[src/rtl/quad_encoder_array_if.sv]
// Signal bundle between the encoder pins/controls and the quad_encoder_array front end.
// The master drives the raw A/B pins and controls; the slave returns positions, velocities and flags.
interface quad_encoder_array_if #(
  parameter int unsigned CHANNELS    = 2,
  parameter int unsigned COUNT_WIDTH = 24,
  parameter int unsigned VEL_WIDTH   = 16
);
  logic [CHANNELS-1:0]             quad_a;
  logic [CHANNELS-1:0]             quad_b;
  logic [CHANNELS-1:0]             zero;
  logic [CHANNELS-1:0]             error_clear;
  logic [CHANNELS*COUNT_WIDTH-1:0] count;
  logic [CHANNELS*VEL_WIDTH-1:0]   velocity;
  logic                            vel_valid;
  logic [CHANNELS-1:0]             error;

  modport master (
    output quad_a, quad_b, zero, error_clear,
    input  count, velocity, vel_valid, error
  );

  modport slave (
    input  quad_a, quad_b, zero, error_clear,
    output count, velocity, vel_valid, error
  );
endinterface

[src/rtl/quad_encoder_array.sv]
// N-channel quadrature front end: sync, glitch filter, x4 decode, wrapping position,
// sticky illegal-transition flag and a shared fixed-gate velocity estimate.
module quad_encoder_array #(
  parameter int unsigned CHANNELS      = 2,
  parameter int unsigned COUNT_WIDTH   = 24,
  parameter int unsigned FILTER_CYCLES = 100,
  parameter int unsigned VEL_PERIOD    = 32000,
  parameter int unsigned VEL_WIDTH     = 16
) (
  input logic                 clk,
  input logic                 reset_n,
  quad_encoder_array_if.slave bus
);

  localparam int unsigned StabW = $clog2(FILTER_CYCLES + 1);
  localparam int unsigned GateW = $clog2(VEL_PERIOD);
  localparam logic [StabW-1:0] StabMax  = StabW'(FILTER_CYCLES);
  localparam logic [StabW-1:0] StabLast = StabW'(FILTER_CYCLES - 1);
  localparam logic [GateW-1:0] GateLast = GateW'(VEL_PERIOD - 1);
  localparam logic [VEL_WIDTH-1:0] VelMax = {1'b0, {(VEL_WIDTH - 1){1'b1}}};
  localparam logic [VEL_WIDTH-1:0] VelMin = {1'b1, {(VEL_WIDTH - 1){1'b0}}};

  logic [GateW-1:0] gate_q;
  logic             gate_end;
  logic             vel_valid_q;
  logic [CHANNELS*COUNT_WIDTH-1:0] count_all;
  logic [CHANNELS*VEL_WIDTH-1:0]   velocity_all;
  logic [CHANNELS-1:0]             error_all;

  assign gate_end = (gate_q == GateLast);

  always_ff @(posedge clk or negedge reset_n) begin
    if (!reset_n) begin
      gate_q      <= '0;
      vel_valid_q <= 1'b0;
    end else begin
      gate_q      <= gate_end ? '0 : gate_q + GateW'(1);
      vel_valid_q <= gate_end;
    end
  end

  for (genvar i = 0; i < CHANNELS; i++) begin : g_ch
    logic [1:0]             meta_q, sync_q, prev_q, acc_q;
    logic [StabW-1:0]       stab_q;
    logic                   init_q, err_q;
    logic                   stable, accept, step_up, step_dn, illegal;
    logic [COUNT_WIDTH-1:0] cnt_q, cnt_d, snap_q, diff;
    logic [COUNT_WIDTH-VEL_WIDTH:0] diff_upper;
    logic [VEL_WIDTH-1:0]   vel_q, vel_sat;

    // A level is taken only while it is also unchanged this cycle, so a change that lands on
    // the terminal stab count cannot slip through after a single cycle of stability.
    assign stable = (sync_q == prev_q);
    assign accept = stable && (stab_q == StabLast) && (!init_q || (sync_q != acc_q));

    always_comb begin
      step_up = 1'b0;
      step_dn = 1'b0;
      illegal = 1'b0;
      if (accept && init_q) begin
        case ({acc_q, sync_q})
          4'b0001, 4'b0111, 4'b1110, 4'b1000: step_up = 1'b1;
          4'b0100, 4'b1101, 4'b1011, 4'b0010: step_dn = 1'b1;
          default:                            illegal = 1'b1;
        endcase
      end
    end

    always_comb begin
      cnt_d = cnt_q;
      if (step_up) begin
        cnt_d = cnt_q + COUNT_WIDTH'(1);
      end else if (step_dn) begin
        cnt_d = cnt_q - COUNT_WIDTH'(1);
      end
      if (bus.zero[i]) begin
        cnt_d = '0;
      end
    end

    // Modulo difference stays correct across a position wrap; clamp it into the velocity range.
    always_comb begin
      diff       = cnt_d - snap_q;
      diff_upper = diff[COUNT_WIDTH-1:VEL_WIDTH-1];
      if ((diff_upper == '0) || (diff_upper == '1)) begin
        vel_sat = diff[VEL_WIDTH-1:0];
      end else if (diff[COUNT_WIDTH-1]) begin
        vel_sat = VelMin;
      end else begin
        vel_sat = VelMax;
      end
    end

    always_ff @(posedge clk or negedge reset_n) begin
      if (!reset_n) begin
        meta_q <= 2'b00;
        sync_q <= 2'b00;
        prev_q <= 2'b00;
        acc_q  <= 2'b00;
        stab_q <= '0;
        init_q <= 1'b0;
        err_q  <= 1'b0;
        cnt_q  <= '0;
        snap_q <= '0;
        vel_q  <= '0;
      end else begin
        meta_q <= {bus.quad_a[i], bus.quad_b[i]};
        sync_q <= meta_q;
        prev_q <= sync_q;
        if (!stable) begin
          stab_q <= '0;
        end else if (stab_q != StabMax) begin
          stab_q <= stab_q + StabW'(1);
        end
        if (accept) begin
          acc_q  <= sync_q;
          init_q <= 1'b1;
        end
        if (illegal) begin
          err_q <= 1'b1;
        end else if (bus.error_clear[i]) begin
          err_q <= 1'b0;
        end
        cnt_q <= cnt_d;
        if (gate_end) begin
          snap_q <= cnt_d;
          vel_q  <= vel_sat;
        end else if (bus.zero[i]) begin
          snap_q <= '0;
        end
      end
    end

    assign count_all[i*COUNT_WIDTH +: COUNT_WIDTH] = cnt_q;
    assign velocity_all[i*VEL_WIDTH +: VEL_WIDTH]  = vel_q;
    assign error_all[i]                            = err_q;
  end

  assign bus.count     = count_all;
  assign bus.velocity  = velocity_all;
  assign bus.error     = error_all;
  assign bus.vel_valid = vel_valid_q;

endmodule
[src/flat_wrapper.sv]
// flat-port wrapper written by rule: the top's interface ports become plain ports
module quad_encoder_array_flat 
#(
  parameter int unsigned CHANNELS      = 2,
  parameter int unsigned COUNT_WIDTH   = 24,
  parameter int unsigned FILTER_CYCLES = 100,
  parameter int unsigned VEL_PERIOD    = 32000,
  parameter int unsigned VEL_WIDTH     = 16
)
  (clk, reset_n, bus_quad_a, bus_quad_b, bus_zero, bus_error_clear, bus_count, bus_velocity, bus_vel_valid, bus_error);
  quad_encoder_array_if #(.CHANNELS(CHANNELS), .COUNT_WIDTH(COUNT_WIDTH), .VEL_WIDTH(VEL_WIDTH)) bus_i ();
  input logic clk;
  input logic reset_n;
  input wire logic [$bits(bus_i.quad_a)-1:0] bus_quad_a;
  input wire logic [$bits(bus_i.quad_b)-1:0] bus_quad_b;
  input wire logic [$bits(bus_i.zero)-1:0] bus_zero;
  input wire logic [$bits(bus_i.error_clear)-1:0] bus_error_clear;
  output wire logic [$bits(bus_i.count)-1:0] bus_count;
  output wire logic [$bits(bus_i.velocity)-1:0] bus_velocity;
  output wire logic [$bits(bus_i.vel_valid)-1:0] bus_vel_valid;
  output wire logic [$bits(bus_i.error)-1:0] bus_error;
  assign bus_i.quad_a = bus_quad_a;
  assign bus_i.quad_b = bus_quad_b;
  assign bus_i.zero = bus_zero;
  assign bus_i.error_clear = bus_error_clear;
  assign bus_count = bus_i.count;
  assign bus_velocity = bus_i.velocity;
  assign bus_vel_valid = bus_i.vel_valid;
  assign bus_error = bus_i.error;
  quad_encoder_array #(.CHANNELS(CHANNELS), .COUNT_WIDTH(COUNT_WIDTH), .FILTER_CYCLES(FILTER_CYCLES), .VEL_PERIOD(VEL_PERIOD), .VEL_WIDTH(VEL_WIDTH)) u_core (.clk(clk), .reset_n(reset_n), .bus(bus_i));
endmodule
[config.mk]
export PLATFORM = asap7
export DESIGN_NAME = quad_encoder_array_flat
export DESIGN_NICKNAME = d
export VERILOG_FILES = /design/src/rtl/quad_encoder_array_if.sv /design/src/rtl/quad_encoder_array.sv /design/src/flat_wrapper.sv
export SDC_FILE = /design/constraint.sdc
export NUM_CORES = 1
export LEC_CHECK = 0
export BUFFER_PORTS_ARGS = -buffer_cell BUFx2_ASAP7_75t_R
export CELL_PAD_IN_SITES_DETAIL_PLACEMENT = 1
export CELL_PAD_IN_SITES_GLOBAL_PLACEMENT = 2
export CORE_UTILIZATION = 35
export CORNER = BC
export CTS_CLUSTER_DIAMETER = 25
export DETAILED_ROUTE_END_ITERATION = 7
export HOLD_SLACK_MARGIN = 2.0
export PLACE_DENSITY = 0.71
export SLEW_MARGIN = 30
export SYNTH_ARGS = -nofsm -noshare
export SYNTH_HDL_FRONTEND = slang
export SYNTH_SLANG_ARGS = --single-unit
[constraint.sdc]
# times in ps, capacitances in fF
create_clock -name clk -period 590 [get_ports clk]
set_clock_uncertainty 20 [all_clocks]
set_input_delay 29.5 -clock clk [delete_from_list [all_inputs] [get_ports clk]]
set_output_delay 29.5 -clock clk [all_outputs]
set_load 0.5 [all_outputs]
# Word level (Yosys, flattened, before mapping)
# Index checks and enable logic that the tools add are counted.
[op_classes]
n_mux = 35
addsub = 9
n_reduce_logical = 24
eq_ne = 29
[op_table]
columns = ["cell", "n"]
rows = [
  ["$mux 24", 10],
  ["$mux 16", 4],
  ["$add 24x1->24 const B", 2],
  ["$sub 24x1->24 const B", 2],
  ["$sub 24x24->24", 2],
  ["$eq 4x4->1 const B", 8],
  ["$mux 7", 4],
  ["$eq 9x9->1 const B", 2],
  ["$logic_not 9->1", 2],
  ["$eq 4x3->1 const B", 4],
  ["$mux 1", 16],
  ["$reduce_or 4->1", 4],
  ["$reduce_or 8->1", 2],
  ["$add 15x1->15 const B", 1],
  ["$eq 15x15->1 const B", 1],
  ["$mux 15", 1],
  ["$add 7x1->7 const B", 2],
  ["$eq 7x7->1 const B", 2],
  ["$ne 7x7->1 const B", 2],
  ["$eq 4x1->1 const B", 2],
  ["$eq 4x2->1 const B", 2],
  ["$reduce_bool 2->1", 4],
  ["$logic_and 1x1->1", 6],
  ["$eq 2x2->1", 2],
  ["4 further kinds", 10],
]
[totals]
ff_bits = 178
out_inout_bits = 83
input_bits = 10

# Depth between registers and ports, before layout
# Gate-level depths: netlist of run 1.
[depth]
ltp_word = 12
depth_mapped = 23
depth_no_buf = 20

# Worst setup path before layout of run 1
# Ideal clock, no wire load.
[synth_path]
path_kind = "reg-to-reg"
start = "register u_core.g_ch[0].stab_q[4]"
end = "register u_core.g_ch[0].vel_q[11]"
slack_ps = -0.3
arrival_time_ps = 555.6
n_path_buf = 3
required_ps = 555.3
stages_incl_launch_ff = 24
synth_period_minus_slack_ps = 590.3
path_cell_list = "DFFASRHQNx1 > AND2x2 > AND4x2 > AND4x1 > BUFx2 > AND4x1 > OR2x2 > BUFx2 > NOR2x1 > FAx1 > AND3x1 > AND4x1 > OR5x1 > OA22x2 > AO32x1 > AOI211x1 > OR2x2 > OAI21x1 > XNOR2x2 > OR5x1 > OR4x1 > AOI21x1 > BUFx6f > AO211x2"
[synth_via]
elab_chain_len = 12
word_cells_on_any_way = 15
cone_classes = "1 x add/sub; 2 x eq/ne; 7 x mux; 5 x reduce/logical"
[synth_rtl]
columns = ["item", "line", "source"]
rows = [
  ["start: declaration", "quad_encoder_array.sv:44", "logic [StabW-1:0] stab_q;"],
  ["start signal: assignment", "quad_encoder_array.sv:113", "stab_q <= stab_q + StabW'(1);"],
  ["$eq 7x7->1 *", "quad_encoder_array.sv:54", "assign accept = stable && (stab_q == StabLast) && (!init_q || (sync_q != acc_q));"],
  ["$logic_and 1x1->1 * (2 in series)", "quad_encoder_array.sv:54", ""],
  ["$logic_and 1x1->1 *", "quad_encoder_array.sv:60", "if (accept && init_q) begin"],
  ["$mux 1", "quad_encoder_array.sv:60", ""],
  ["$mux 24", "quad_encoder_array.sv:73", "end else if (step_dn) begin"],
  ["$mux 24 *", "quad_encoder_array.sv:71", "if (step_up) begin"],
  ["$mux 24 *", "quad_encoder_array.sv:76", "if (bus.zero[i]) begin"],
  ["named net u_core.g_ch[0].cnt_d[0]", "quad_encoder_array.sv:47", "logic [COUNT_WIDTH-1:0] cnt_q, cnt_d, snap_q, diff;"],
  ["$sub 24x24->24 *", "quad_encoder_array.sv:83", "diff = cnt_d - snap_q;"],
  ["$eq 9x9->1 / $logic_not 9->1 (equally long branches)", "quad_encoder_array.sv:85", "if ((diff_upper == '0) || (diff_upper == '1)) begin"],
  ["$logic_or 1x1->1", "quad_encoder_array.sv:85", ""],
  ["$mux 16 *", "quad_encoder_array.sv:85", ""],
  ["end signal: assignment", "quad_encoder_array.sv:127", "vel_q <= vel_sat;"],
  ["end: declaration", "quad_encoder_array.sv:49", "logic [VEL_WIDTH-1:0] vel_q, vel_sat;"],
]
# Mark *: on every way through the listed nets, which the timed path passes. The rest lies on a longest branch.
# A chain may end at the register's enable or synchronous reset.

# Worst setup path after layout of run 1
[layout_path]
start = "register u_core.g_ch[0].sync_q[0]"
end = "register u_core.g_ch[0].vel_q[6]"
[layout_via]
elab_chain_len = 12
word_cells_on_any_way = 29
cone_classes = "1 x add/sub; 11 x eq/ne; 9 x mux; 8 x reduce/logical"
[layout_rtl]
columns = ["item", "line", "source"]
rows = [
  ["start: declaration", "quad_encoder_array.sv:43", "logic [1:0] meta_q, sync_q, prev_q, acc_q;"],
  ["start signal: assignment", "quad_encoder_array.sv:108", "sync_q <= meta_q;"],
  ["parallel branches: the longest is 6 deep, another holds $mux 24", "n/a", ""],
  ["$mux 24 *", "quad_encoder_array.sv:71", ""],
  ["$mux 24 *", "quad_encoder_array.sv:76", ""],
  ["$sub 24x24->24 *", "quad_encoder_array.sv:83", ""],
  ["$eq 9x9->1 / $logic_not 9->1 (equally long branches)", "quad_encoder_array.sv:85", ""],
  ["$logic_or 1x1->1", "quad_encoder_array.sv:85", ""],
  ["$mux 16 *", "quad_encoder_array.sv:85", ""],
]
# Mark *: on every way between the ends.

==> results.cfg, run 1 <==
[outcome]
status = completed

[finish]
utilization = 0.395
area_growth_pct = 12.4
layout.nets = 1851
antennaDiodeCount = 0
layout-drive-gt1-share = 0.389
final_area_sq_um = 239

[worst_setup_path]
critPathKind = reg -> reg
timing.rr.start = u_core.g_ch[0].sync_q[0]$_DFF_PN0_
worst-r2r-cell-count = 21
cp-start-kind = flip-flop
crit_path_end_kind = flip-flop
required_ps = 615
rrSetupSlack_ps = 15
worstPathArrival_ps = 600
timing.rr.end = u_core.g_ch[0].vel_q[6]$_DFFE_PN0P_
critPathMaxFanout = 8

[timing]
worstMarginPinSlew_ps = 152
maxSlewViolCount = 0
maxSlewHeadroom = 0.525
max_freq_mhz = 1740
setup_violations = 0
period_needed_ps = 575
timing.final.ws_setup_ps = 14.9
timing.final.crit_share = 0.975
fin_setup_tns_ps = 0
hold_viol = 0
rsz0062_at_grt = false

[yosys]
synth_top_flop_cell = DFFASRHQNx1
synth.avg_cell_area_sq_um = 0.136
synthArstFlopShare = 1.00
synth_area_sq_um = 213
post-synth-top-area-cell = DFFASRHQNx1
synth_seq_cells = 178
seq_area_frac_synth = 0.317
synth_top_area_share = 0.317
synth_area_leaders = DFFASRHQNx1, XNOR2x2, AND2x2
syn_inst = 1566
yosysWarnings = 1
yosysUniqueCellTypes = 54

[routing]
wl_microns = 5240
postRouteAntennaNets = 0
drc = 0
detail_route.first_pass.iterations = 4
wl_m4_microns = 357
drt_iter0_drc = 371
wl_per_cell_microns = 2.58
m2Wirelength_microns = 2330
wl_m3_microns = 2470
vias_per_cell = 7.83
vias = 15932

[clock_tree]
cts_sinks = 178
cts_htree_levels = 4
clkTransAtPathRegs_ps = 12
clk_latency_ps = 65
cts_buffer_depth = 2
cts_tree = built
cts_buffers = 17
cts_root_buf = BUFx8

[grt]
first_global_vias = 14560
grt_pass1_wl_microns = 8000
grt_max_degree = 101
grt_util_all_layers = 0.0886
overflow = 0

[floorplanning]
rows = 91
dieArea_sq_um = 710
initial_core_util = 0.352
ios = 93
core_area_sq_um = 605
die_w_microns = 26.7
fp.dieH_microns = 26.7

[worst_hold_path]
min_path_type = in -> async

[run]
maxCapViolCount = 0

[placement]
pre_cts_slack_ps = 8.67
gp_congestion = 0.577
place_area_sq_um = 227
hpwl_microns = 3900
io_buffers = 92

[power]
p_per_area_nw_per_um2 = 3700
total_power_uw = 885
peakVddDrop_mv = 2.60
p_leak_nw = 153
## placed cells by master, fill, tap and decap left out, types with 5 or more instances in the layout
master and count:
OA21x2 78, AO21x1 80, AO211x2 16, AO22x2 9, AND5x1 25, NOR2x1 61, AND2x2 115, BUFx6f 6
XNOR2x2 76, OR5x1 26, OR4x1 33, AO32x1 12, AND4x2 5, MAJx2 33, BUFx2 137, BUFx16f 19
TIEHIx1 178, AND3x1 84, XOR2x2 47, AOI211x1 20, BUFx3 46, DFFASRHQNx1 178, AND4x1 55, OR2x2 42
AO221x1 13, OR3x1 43, AOI221x1 6, AOI21x1 23, AO31x2 14, NAND3x1 6, INVx1 140, AO22x1 10
OAI21x1 55, OA211x2 39, NAND2x1 65, NOR3x1 6
## metrics by stage
stage / std cells / hold slack [ps]
final: 2034 / 6.93
after global routing: 2034 / 6.16
after CTS: 2020 / 4.33
after detailed placement: 1943 / 10.6
after global placement: 1943 / 10.6
after floorplan: 1743 / -7.40
## metal layers
layer  vias up  GRT usage  part of all wire
M6           0          0                 0
M7           -          0                 0
M4          80     0.0219             0.068
M5           0     0.0168             0.015
M1        5906          -                 -
M3         639      0.169              0.47
M2        9307      0.226              0.45
## layout make-up
type                       instances  area, sq um
timing repair buffer             192         15.9
clock inverter                    10        0.875
tie                              178         7.79
tap                              182         5.31
sequential                       178         67.5
fill                            3648          366
multi-input combinational       1131          129
clock buffer                      22         6.14
inverter                         141         6.18
## logic make-up (layout without fill, tap and decap cells)
kind of cell               after synthesis  in the layout  synth area share
xor gates and xnor gates               130            130            0.0985
other                                    1            178          0.000206
buffers and inverters                  256            365            0.0749
AOI/OAI and AO/OA                      388            388             0.227
and+or+nand+nor                        578            578             0.260
DFF                                    178            178             0.317
adders and majority gates               35             35            0.0223
## cells in the mapped netlist, types with 3 or more instances
cell         number
AND5x1           25
BUFx6f           10
OA22x2            3
AO21x1           80
AND4x2            4
OA21x2           78
MAJx2            33
AND4x1           56
OR3x1            44
OR2x2            42
XOR2x1            3
OR5x1            26
NOR2x1           62
XNOR2x1           4
AO22x2            9
BUFx2            74
AO32x1           12
XOR2x2           47
AOI21x1          23
OAI21x1          55
BUFx3            25
OR4x1            33
NAND3x1           6
AO31x2           14
AOI221x1          6
INVx1           140
AOI211x1         20
NOR3x1            6
BUFx4f            5
XNOR2x2          76
NAND2x1          65
AO221x1          13
OAI22x1           4
OA211x2          39
AND2x2          115
AO211x2          16
AND3x1           84
AO22x1           10
DFFASRHQNx1     178
## sequential cells by signal, indices dropped and copies added (netlist names)
| signal | cells |
|---|---|
| u_core.gate_q | 15 |
| u_core.g_ch.err_q | 2 |
| u_core.bus.vel_valid | 1 |
| u_core.g_ch.sync_q | 4 |
| u_core.g_ch.snap_q | 48 |
| u_core.g_ch.init_q | 2 |
| u_core.g_ch.stab_q | 14 |
| u_core.g_ch.acc_q | 4 |
| u_core.g_ch.prev_q | 4 |
| u_core.g_ch.cnt_q | 48 |
| u_core.g_ch.vel_q | 32 |
| u_core.g_ch.meta_q | 4 |
## worst max-delay path: stages (launching register included)
cell,delay (ps)
DFFASRHQNx1,56
XOR2x2,33
OR3x1,14
AND4x2,32
AND4x1,26
OR2x2,20
NOR2x1,12
FAx1,27
AND3x1,21
AND4x1,22
OR5x1,20
OA22x2,18
AO32x1,27
AOI211x1,20
OR2x2,25
OAI21x1,13
XNOR2x2,27
OR5x1,30
OR4x1,28
AOI21x1,16
BUFx6f,21
AO211x2,22
## power by group
part	switching [mW]	internal (mW)
sequential	0.00408	0.273
clock	0.209	0.306
combinational	0.0583	0.0347
total	0.271	0.613
## how the worst max path moves through the flow
stage | start | to | slack [ps] | depth (start not counted)
6_report | u_core.g_ch[0].sync_q[0]$_DFF_PN0_ | u_core.g_ch[0].vel_q[6]$_DFFE_PN0P_ | 15 | 21
5_1_grt | u_core.g_ch[1].acc_q[0]$_DFFE_PN0P_ | u_core.g_ch[1].vel_q[3]$_DFFE_PN0P_ | 0.3 | 18
4_1_cts | u_core.g_ch[0].sync_q[0]$_DFF_PN0_ | u_core.g_ch[0].vel_q[3]$_DFFE_PN0P_ | 4 | 21
3_5_place_dp | u_core.g_ch[0].sync_q[0]$_DFF_PN0_ | u_core.g_ch[0].vel_q[3]$_DFFE_PN0P_ | 9 | 21
3_3_place_gp | u_core.g_ch[0].sync_q[0]$_DFF_PN0_ | u_core.g_ch[0].vel_q[2]$_DFFE_PN0P_ | 14 | 21
2_1_floorplan | u_core.g_ch[0].stab_q[0]$_DFFE_PN0P_ | u_core.g_ch[0].vel_q[11]$_DFFE_PN0P_ | 1 | 22
## repair_timing
action	4_1_cts	5_1_grt
hold endpoints to repair	63	6
setup endpoints to repair	8	28
pin swaps	1	13
resized for setup	0	4
setup buffers	1	9
hold buffers	44	1
gates cloned	0	1
Note: power is estimated with default switching activity, not from simulation.
==> run 2, diff against run 1 <==
--- a/config.mk
+++ b/config.mk
@@ -10,6 +10,7 @@
 export CELL_PAD_IN_SITES_GLOBAL_PLACEMENT = 2
 export CORE_UTILIZATION = 35
 export CORNER = BC
+export CTS_BUF_LIST = BUFx2_ASAP7_75t_R
 export CTS_CLUSTER_DIAMETER = 25
 export DETAILED_ROUTE_END_ITERATION = 7
 export HOLD_SLACK_MARGIN = 2.0
==> run 2 against run 1 <==
Against the previous run:
- die area unchanged
- final area shrank 1.2%
- utilization shrank 0.48 points
- sequential share of layout area up 0.35 points
- wire length is 0.44% higher
- largest power group is now registers
==> results.cfg, run 2 (same netlist as run 1, synthesis figures left out) <==
[power]
p_leak_nw = 149
p_per_area_nw_per_um2 = 2550
peakVddDrop_mv = 1.05
total_power_uw = 603

[grt]
overflow = 0
grt_pass1_wl_microns = 7980
first_global_vias = 14583
grt_max_degree = 101
grt_util_all_layers = 0.0884

[routing]
detail_route.first_pass.iterations = 4
wl_per_cell_microns = 2.56
wl_microns = 5270
drt_iter0_drc = 375
vias = 15987
vias_per_cell = 7.78
drc = 0
postRouteAntennaNets = 0

[clock_tree]
cts_htree_levels = 4
cts_root_buf = BUFx2
clk_latency_ps = 73
cts_tree = built
clkTransAtPathRegs_ps = 33
cts_buffer_depth = 2
cts_buffers = 17
cts_sinks = 178

[floorplanning]
die_w_microns = 26.7
dieArea_sq_um = 710
initial_core_util = 0.352
ios = 93
fp.dieH_microns = 26.7
core_area_sq_um = 605
rows = 91

[worst_setup_path]
required_ps = 626
critPathBufInv = 1
cp_slowest_cell = DFFASRHQNx1
cpLargestDelayFamily = simple AND/OR/NAND/NOR gates
worstPathArrival_ps = 614
crit_path_end_kind = flip-flop
cp-start-kind = flip-flop
critPathMaxStageDelay_ps = 61
critPathKind = reg -> reg
critPathMaxFanout = 8
path_cells = XOR2x2 -> OR3x1 -> AND4x2 -> AND4x1 -> OR2x2 -> NOR2x1 -> FAx1 -> AND3x1 -> AND4x1 -> OR5x1 -> OA22x2 -> AO32x1 -> AOI211x1 -> OR2x2 -> OAI21x1 -> XNOR2x2 -> OR5x1 -> OR4x1 -> AOI21x1 -> BUFx6f -> AO211x2

[finish]
layout-drive-gt1-share = 0.395
area_growth_pct = 11.0
layout.nets = 1872
antennaDiodeCount = 0
reg_top3 = u_core.g_ch.cnt_q: 48 flops, u_core.g_ch.snap_q: 48 flops, u_core.g_ch.vel_q: 32 flops
final_cell_mix = DFFASRHQNx1, TIEHIx1, BUFx2, INVx1, AND2x2

[run]
maxCapViolCount = 0

[timing]
maxSlewHeadroom = 0.434
period_needed_ps = 578
max_freq_mhz = 1730
hold_slack_ps = 8.60
timing.final.crit_share = 0.980
setup_violations = 0
hold_viol = 0
worstMarginPinSlew_ps = 181
maxSlewViolCount = 0

[placement]
gp_congestion = 0.577
hpwl_microns = 3900
io_buffers = 92

[worst_hold_path]
min_path_type = reg -> reg

[outcome]
status = completed
-- run 2: worst paths after layout --
kind / cells past startpoint / to / slack, ps / startpoint
max in group asynchronous: 10 / u_core.gate_q[4]$_DFF_PN0_ / 400 / reset_n
hold reg to reg: 1 / u_core.g_ch[0].sync_q[0]$_DFF_PN0_ / 9 / u_core.g_ch[0].meta_q[0]$_DFF_PN0_
hold / removal: 1 / u_core.g_ch[0].sync_q[0]$_DFF_PN0_ / 9 / u_core.g_ch[0].meta_q[0]$_DFF_PN0_
setup / recovery: 21 / u_core.g_ch[0].vel_q[2]$_DFFE_PN0P_ / 12 / u_core.g_ch[0].sync_q[0]$_DFF_PN0_
min in group asynchronous: 8 / u_core.g_ch[1].cnt_q[22]$_DFF_PN0_ / 12 / reset_n
setup reg to reg: 21 / u_core.g_ch[0].vel_q[2]$_DFFE_PN0P_ / 12 / u_core.g_ch[0].sync_q[0]$_DFF_PN0_
-- run 2: timing repair --
| item | in CTS | in global routing |
|---|---|---|
| endpoints found under the setup margin | 0 | 30 |
| endpoints found under the hold margin | 99 | 3 |
| setup buffers | 0 | 17 |
| hold buffers | 56 | 2 |
| gates resized for setup | 0 | 4 |
-- run 2: routing by layer --
layer	up-vias	global-route usage	routed length (microns)
M3	620	0.169	2500
M4	79	0.0215	333
M2	9337	0.225	2350
M6	0	0	0
M1	5951	-	-
M5	0	0.0168	81
M7	-	0	0
-- run 2: cell type report --
cell class / instances / area (sq um)
multi-input combinational: 1132 / 130
fill: 3679 / 369
timing repair buffer: 212 / 17.4
sequential: 178 / 67.5
tie: 178 / 7.79
tap: 182 / 5.31
inverter: 141 / 6.18
clock inverter: 14 / 1.11
clock buffer: 18 / 1.31
-- run 2: where the power goes --
group | internal (mW) | total [mW] | leakage, nW | switching (mW)
Clock | 0.0567 | 0.233 | 1.57 | 0.176
Combinational | 0.0367 | 0.0959 | 129 | 0.0590
Sequential | 0.270 | 0.274 | 18.5 | 0.00404
-- run 2: stage by stage --
step,utilization,area [sq um],std cells,TNS (ps),setup slack [ps]
finish,0.390,236,2055,0,11.8
global route,0.390,236,2055,-7.19,-1.85
CTS,0.385,233,2031,0,1.62
detailed placement,0.374,227,1943,0,8.67
global placement,0.374,227,1943,0,13.9
floorplan,-,220,1743,0,1.31
-- run 2: worst register-to-register path, stage delays in order, from the launching register on --
cell	delay [ps]
DFFASRHQNx1	61
XOR2x2	34
OR3x1	15
AND4x2	32
AND4x1	27
OR2x2	18
NOR2x1	12
FAx1	33
AND3x1	21
AND4x1	22
OR5x1	20
OA22x2	18
AO32x1	27
AOI211x1	21
OR2x2	25
OAI21x1	12
XNOR2x2	27
OR5x1	30
OR4x1	28
AOI21x1	16
BUFx6f	21
AO211x2	24
==> run 3, diff against run 2 <==
--- a/config.mk
+++ b/config.mk
@@ -5,6 +5,7 @@
 export SDC_FILE = /design/constraint.sdc
 export NUM_CORES = 1
 export LEC_CHECK = 0
+export ABC_AREA = 1
 export BUFFER_PORTS_ARGS = -buffer_cell BUFx2_ASAP7_75t_R
 export CELL_PAD_IN_SITES_DETAIL_PLACEMENT = 1
 export CELL_PAD_IN_SITES_GLOBAL_PLACEMENT = 2
@@ -14,7 +15,7 @@
 export CTS_CLUSTER_DIAMETER = 25
 export DETAILED_ROUTE_END_ITERATION = 7
 export HOLD_SLACK_MARGIN = 2.0
-export PLACE_DENSITY = 0.71
+export PLACE_DENSITY = 0.72
 export SLEW_MARGIN = 30
 export SYNTH_ARGS = -nofsm -noshare
 export SYNTH_HDL_FRONTEND = slang
==> run 3 against run 2 <==
Against the previous run:
- via count rose by 14%
- power fell by 0.91%
- non-clock buffer count fell by 39
- fmax rose by 5.3%
- largest power group unchanged
==> results.cfg, run 3 <==
[outcome]
status = completed

[grt]
overflow = 0
grt_util_all_layers = 0.0963
grt_max_degree = 84
first_global_vias = 17822
grt_pass1_wl_microns = 10000

[timing]
worstMarginPinSlew_ps = 241
maxSlewViolCount = 0
period_needed_ps = 549
timing.final.crit_share = 0.931
max_freq_mhz = 1820
hold_viol = 0
fin_setup_tns_ps = 0
maxSlewHeadroom = 0.248
rsz0062_at_grt = false
setup_violations = 0

[clock_tree]
cts_htree_levels = 4
cts_root_buf = BUFx2
cts_buffer_depth = 2
cts_sinks = 178
clk_latency_ps = 74
cts_buffers = 17
ctsResizeCount = 0
cts_tree = built
clkTransAtPathRegs_ps = 39

[finish]
antennaDiodeCount = 0
instances_no_fill = 2641
final_cell_mix = INVx1, NOR2x1, NAND2x1, AOI21x1, OAI21x1
area_growth_pct = 9.44
layout-drive-gt1-share = 0.200
utilization = 0.388
layout.nets = 2392
reg_top3 = u_core.g_ch.cnt_q: 48 flops, u_core.g_ch.snap_q: 48 flops, u_core.g_ch.vel_q: 32 flops
final_area_sq_um = 279
final_common_cell = INVx1

[worst_setup_path]
timing.rr.end = u_core.g_ch[1].vel_q[14]$_DFFE_PN0P_
critPathMaxFanout = 15
worst-r2r-cell-count = 23
required_ps = 627
critPathKind = reg -> reg
timing.rr.start = u_core.g_ch[1].sync_q[1]$_DFF_PN0_
cp-endpoint = u_core.g_ch[1].vel_q[14]$_DFFE_PN0P_
worstPathArrival_ps = 586
cp-startpoint = u_core.g_ch[1].sync_q[1]$_DFF_PN0_
rrSetupSlack_ps = 41
cp-start-kind = flip-flop
crit_path_end_kind = flip-flop

[floorplanning]
rows = 99
core_area_sq_um = 720
ios = 93
die_w_microns = 29.0
initial_core_util = 0.355
fp.dieH_microns = 29.0
dieArea_sq_um = 842

[routing]
drt_iter0_drc = 278
detail_route.first_pass.iterations = 5
wl_m4_microns = 235
vias_per_cell = 6.90
m2Wirelength_microns = 2350
wl_per_cell_microns = 2.48
wl_m3_microns = 3840
drc = 0
wl_microns = 6550
postRouteAntennaNets = 0
vias = 18224

[yosys]
synth_top_flop_cell = DFFASRHQNx1
yosys-top-cells-count = INVx1, NOR2x1, NAND2x1, AOI21x1, OAI21x1
synth_seq_cells = 178
synth.avg_cell_area_sq_um = 0.122
synth_top_area_share = 0.264
seq_area_frac_synth = 0.264
synth_area_sq_um = 255
synth_area_leaders = DFFASRHQNx1, NOR2x1, AOI21x1
syn_inst = 2093
synthArstFlopShare = 1.00
yosysWarnings = 1
synth.most_common_cell = INVx1
post-synth-top-area-cell = DFFASRHQNx1
yosysUniqueCellTypes = 39

[power]
total_power_uw = 598
peakVddDrop_mv = 1.04
p_per_area_nw_per_um2 = 2140
p_leak_nw = 176

[worst_hold_path]
min_path_type = reg -> reg

[placement]
io_buffers = 92
gp_congestion = 0.585
hpwl_microns = 5220
place_area_sq_um = 272
place_inst = 2551

[run]
maxCapViolCount = 0
[run 3: worst max-delay path, stage by stage, from the launching register on]
cell and delay, ps:
DFFASRHQNx1 66, XOR2x1 24, NOR2x2 19, NAND2x2 21, NOR2x1 19, NAND3x1 38
BUFx6f 26, OAI21x1 9, OAI21x1 25, FAx1 33, OAI21x1 15, NOR2x1 18
NOR2x1 11, NOR2x1 20, INVx1 13, AOI21x1 13, NAND2x1 13, NAND3x1 8
NAND2x1 13, NOR2x1 15, NAND2x2 14, NOR2x1 8, OA21x2 41, AOI21x1 14
[run 3: stage by stage]
| step | hold WS [ps] | worst slack, ps |
|---|---|---|
| floorplan | -7.40 | 102 |
| global placement | 10.8 | 55.1 |
| detailed placement | 10.6 | 52.1 |
| CTS | 4.46 | 42.1 |
| global route | 4.26 | 15.5 |
| finish | 9.40 | 40.6 |
[run 3: power breakdown]
part / switching, mW / total, mW / leakage, nW / internal, mW
clock: 0.189 / 0.252 / 1.81 / 0.0636
sequential: 0.00311 / 0.284 / 19.0 / 0.281
combinational: 0.0451 / 0.0611 / 155 / 0.0159
total: 0.237 / 0.598 / 176 / 0.361
[run 3: timing repair]
item | 4_1_cts | 5_1_grt
setup buffers | 0 | 0
hold buffers | 57 | 1
endpoints found under the hold margin | 105 | 1
[run 3: routing by layer]
metal / share of wire / vias up / global-route usage
M1: - / 7057 / -
M2: 0.36 / 10509 / 0.191
M5: 0.019 / 2 / 0.0190
M4: 0.036 / 115 / 0.0137
M6: 0 / 0 / 0
M3: 0.59 / 541 / 0.236
M7: 0 / - / 0
[run 3: worst min-delay path by stage]
stage / from / to / slack [ps] / cells after the start
floorplan: reset_n / u_core.bus.vel_valid$_DFF_PN0_ / -7 / 0
global placement: bus_quad_a[1] / u_core.g_ch[1].meta_q[1]$_DFF_PN0_ / 11 / 1
detailed placement: bus_quad_b[1] / u_core.g_ch[1].meta_q[0]$_DFF_PN0_ / 11 / 1
CTS: reset_n / u_core.g_ch[0].cnt_q[18]$_DFF_PN0_ / 4 / 5
global route: bus_quad_a[1] / u_core.g_ch[1].meta_q[1]$_DFF_PN0_ / 4 / 8
finish: u_core.g_ch[1].meta_q[0]$_DFF_PN0_ / u_core.g_ch[1].sync_q[0]$_DFF_PN0_ / 9 / 1
[run 3: final cells by class]
type / instances / area (sq um)
flip-flops and latches: 178 / 67.5
fillers: 4674 / 441
well taps: 248 / 7.23
clock buffers: 19 / 1.39
clock inverters: 13 / 1.91
repair buffers: 173 / 13.3
inverters: 355 / 15.8
multi-input cells: 1477 / 165
tie cells: 178 / 7.79
[run 3: cells by family (layout without fill, tap and decap cells)]
| group | after synthesis | after routing | synth area share |
|---|---|---|---|
| DFF | 178 | 178 | 0.264 |
| adders and majority gates | 5 | 5 | 0.00314 |
| buffers and inverters | 437 | 560 | 0.0911 |
| xor gates and xnor gates | 147 | 147 | 0.0926 |
| AOI/OAI and AO/OA | 529 | 529 | 0.238 |
| other | 1 | 178 | 0.000171 |
| and+or+nand+nor | 796 | 796 | 0.311 |
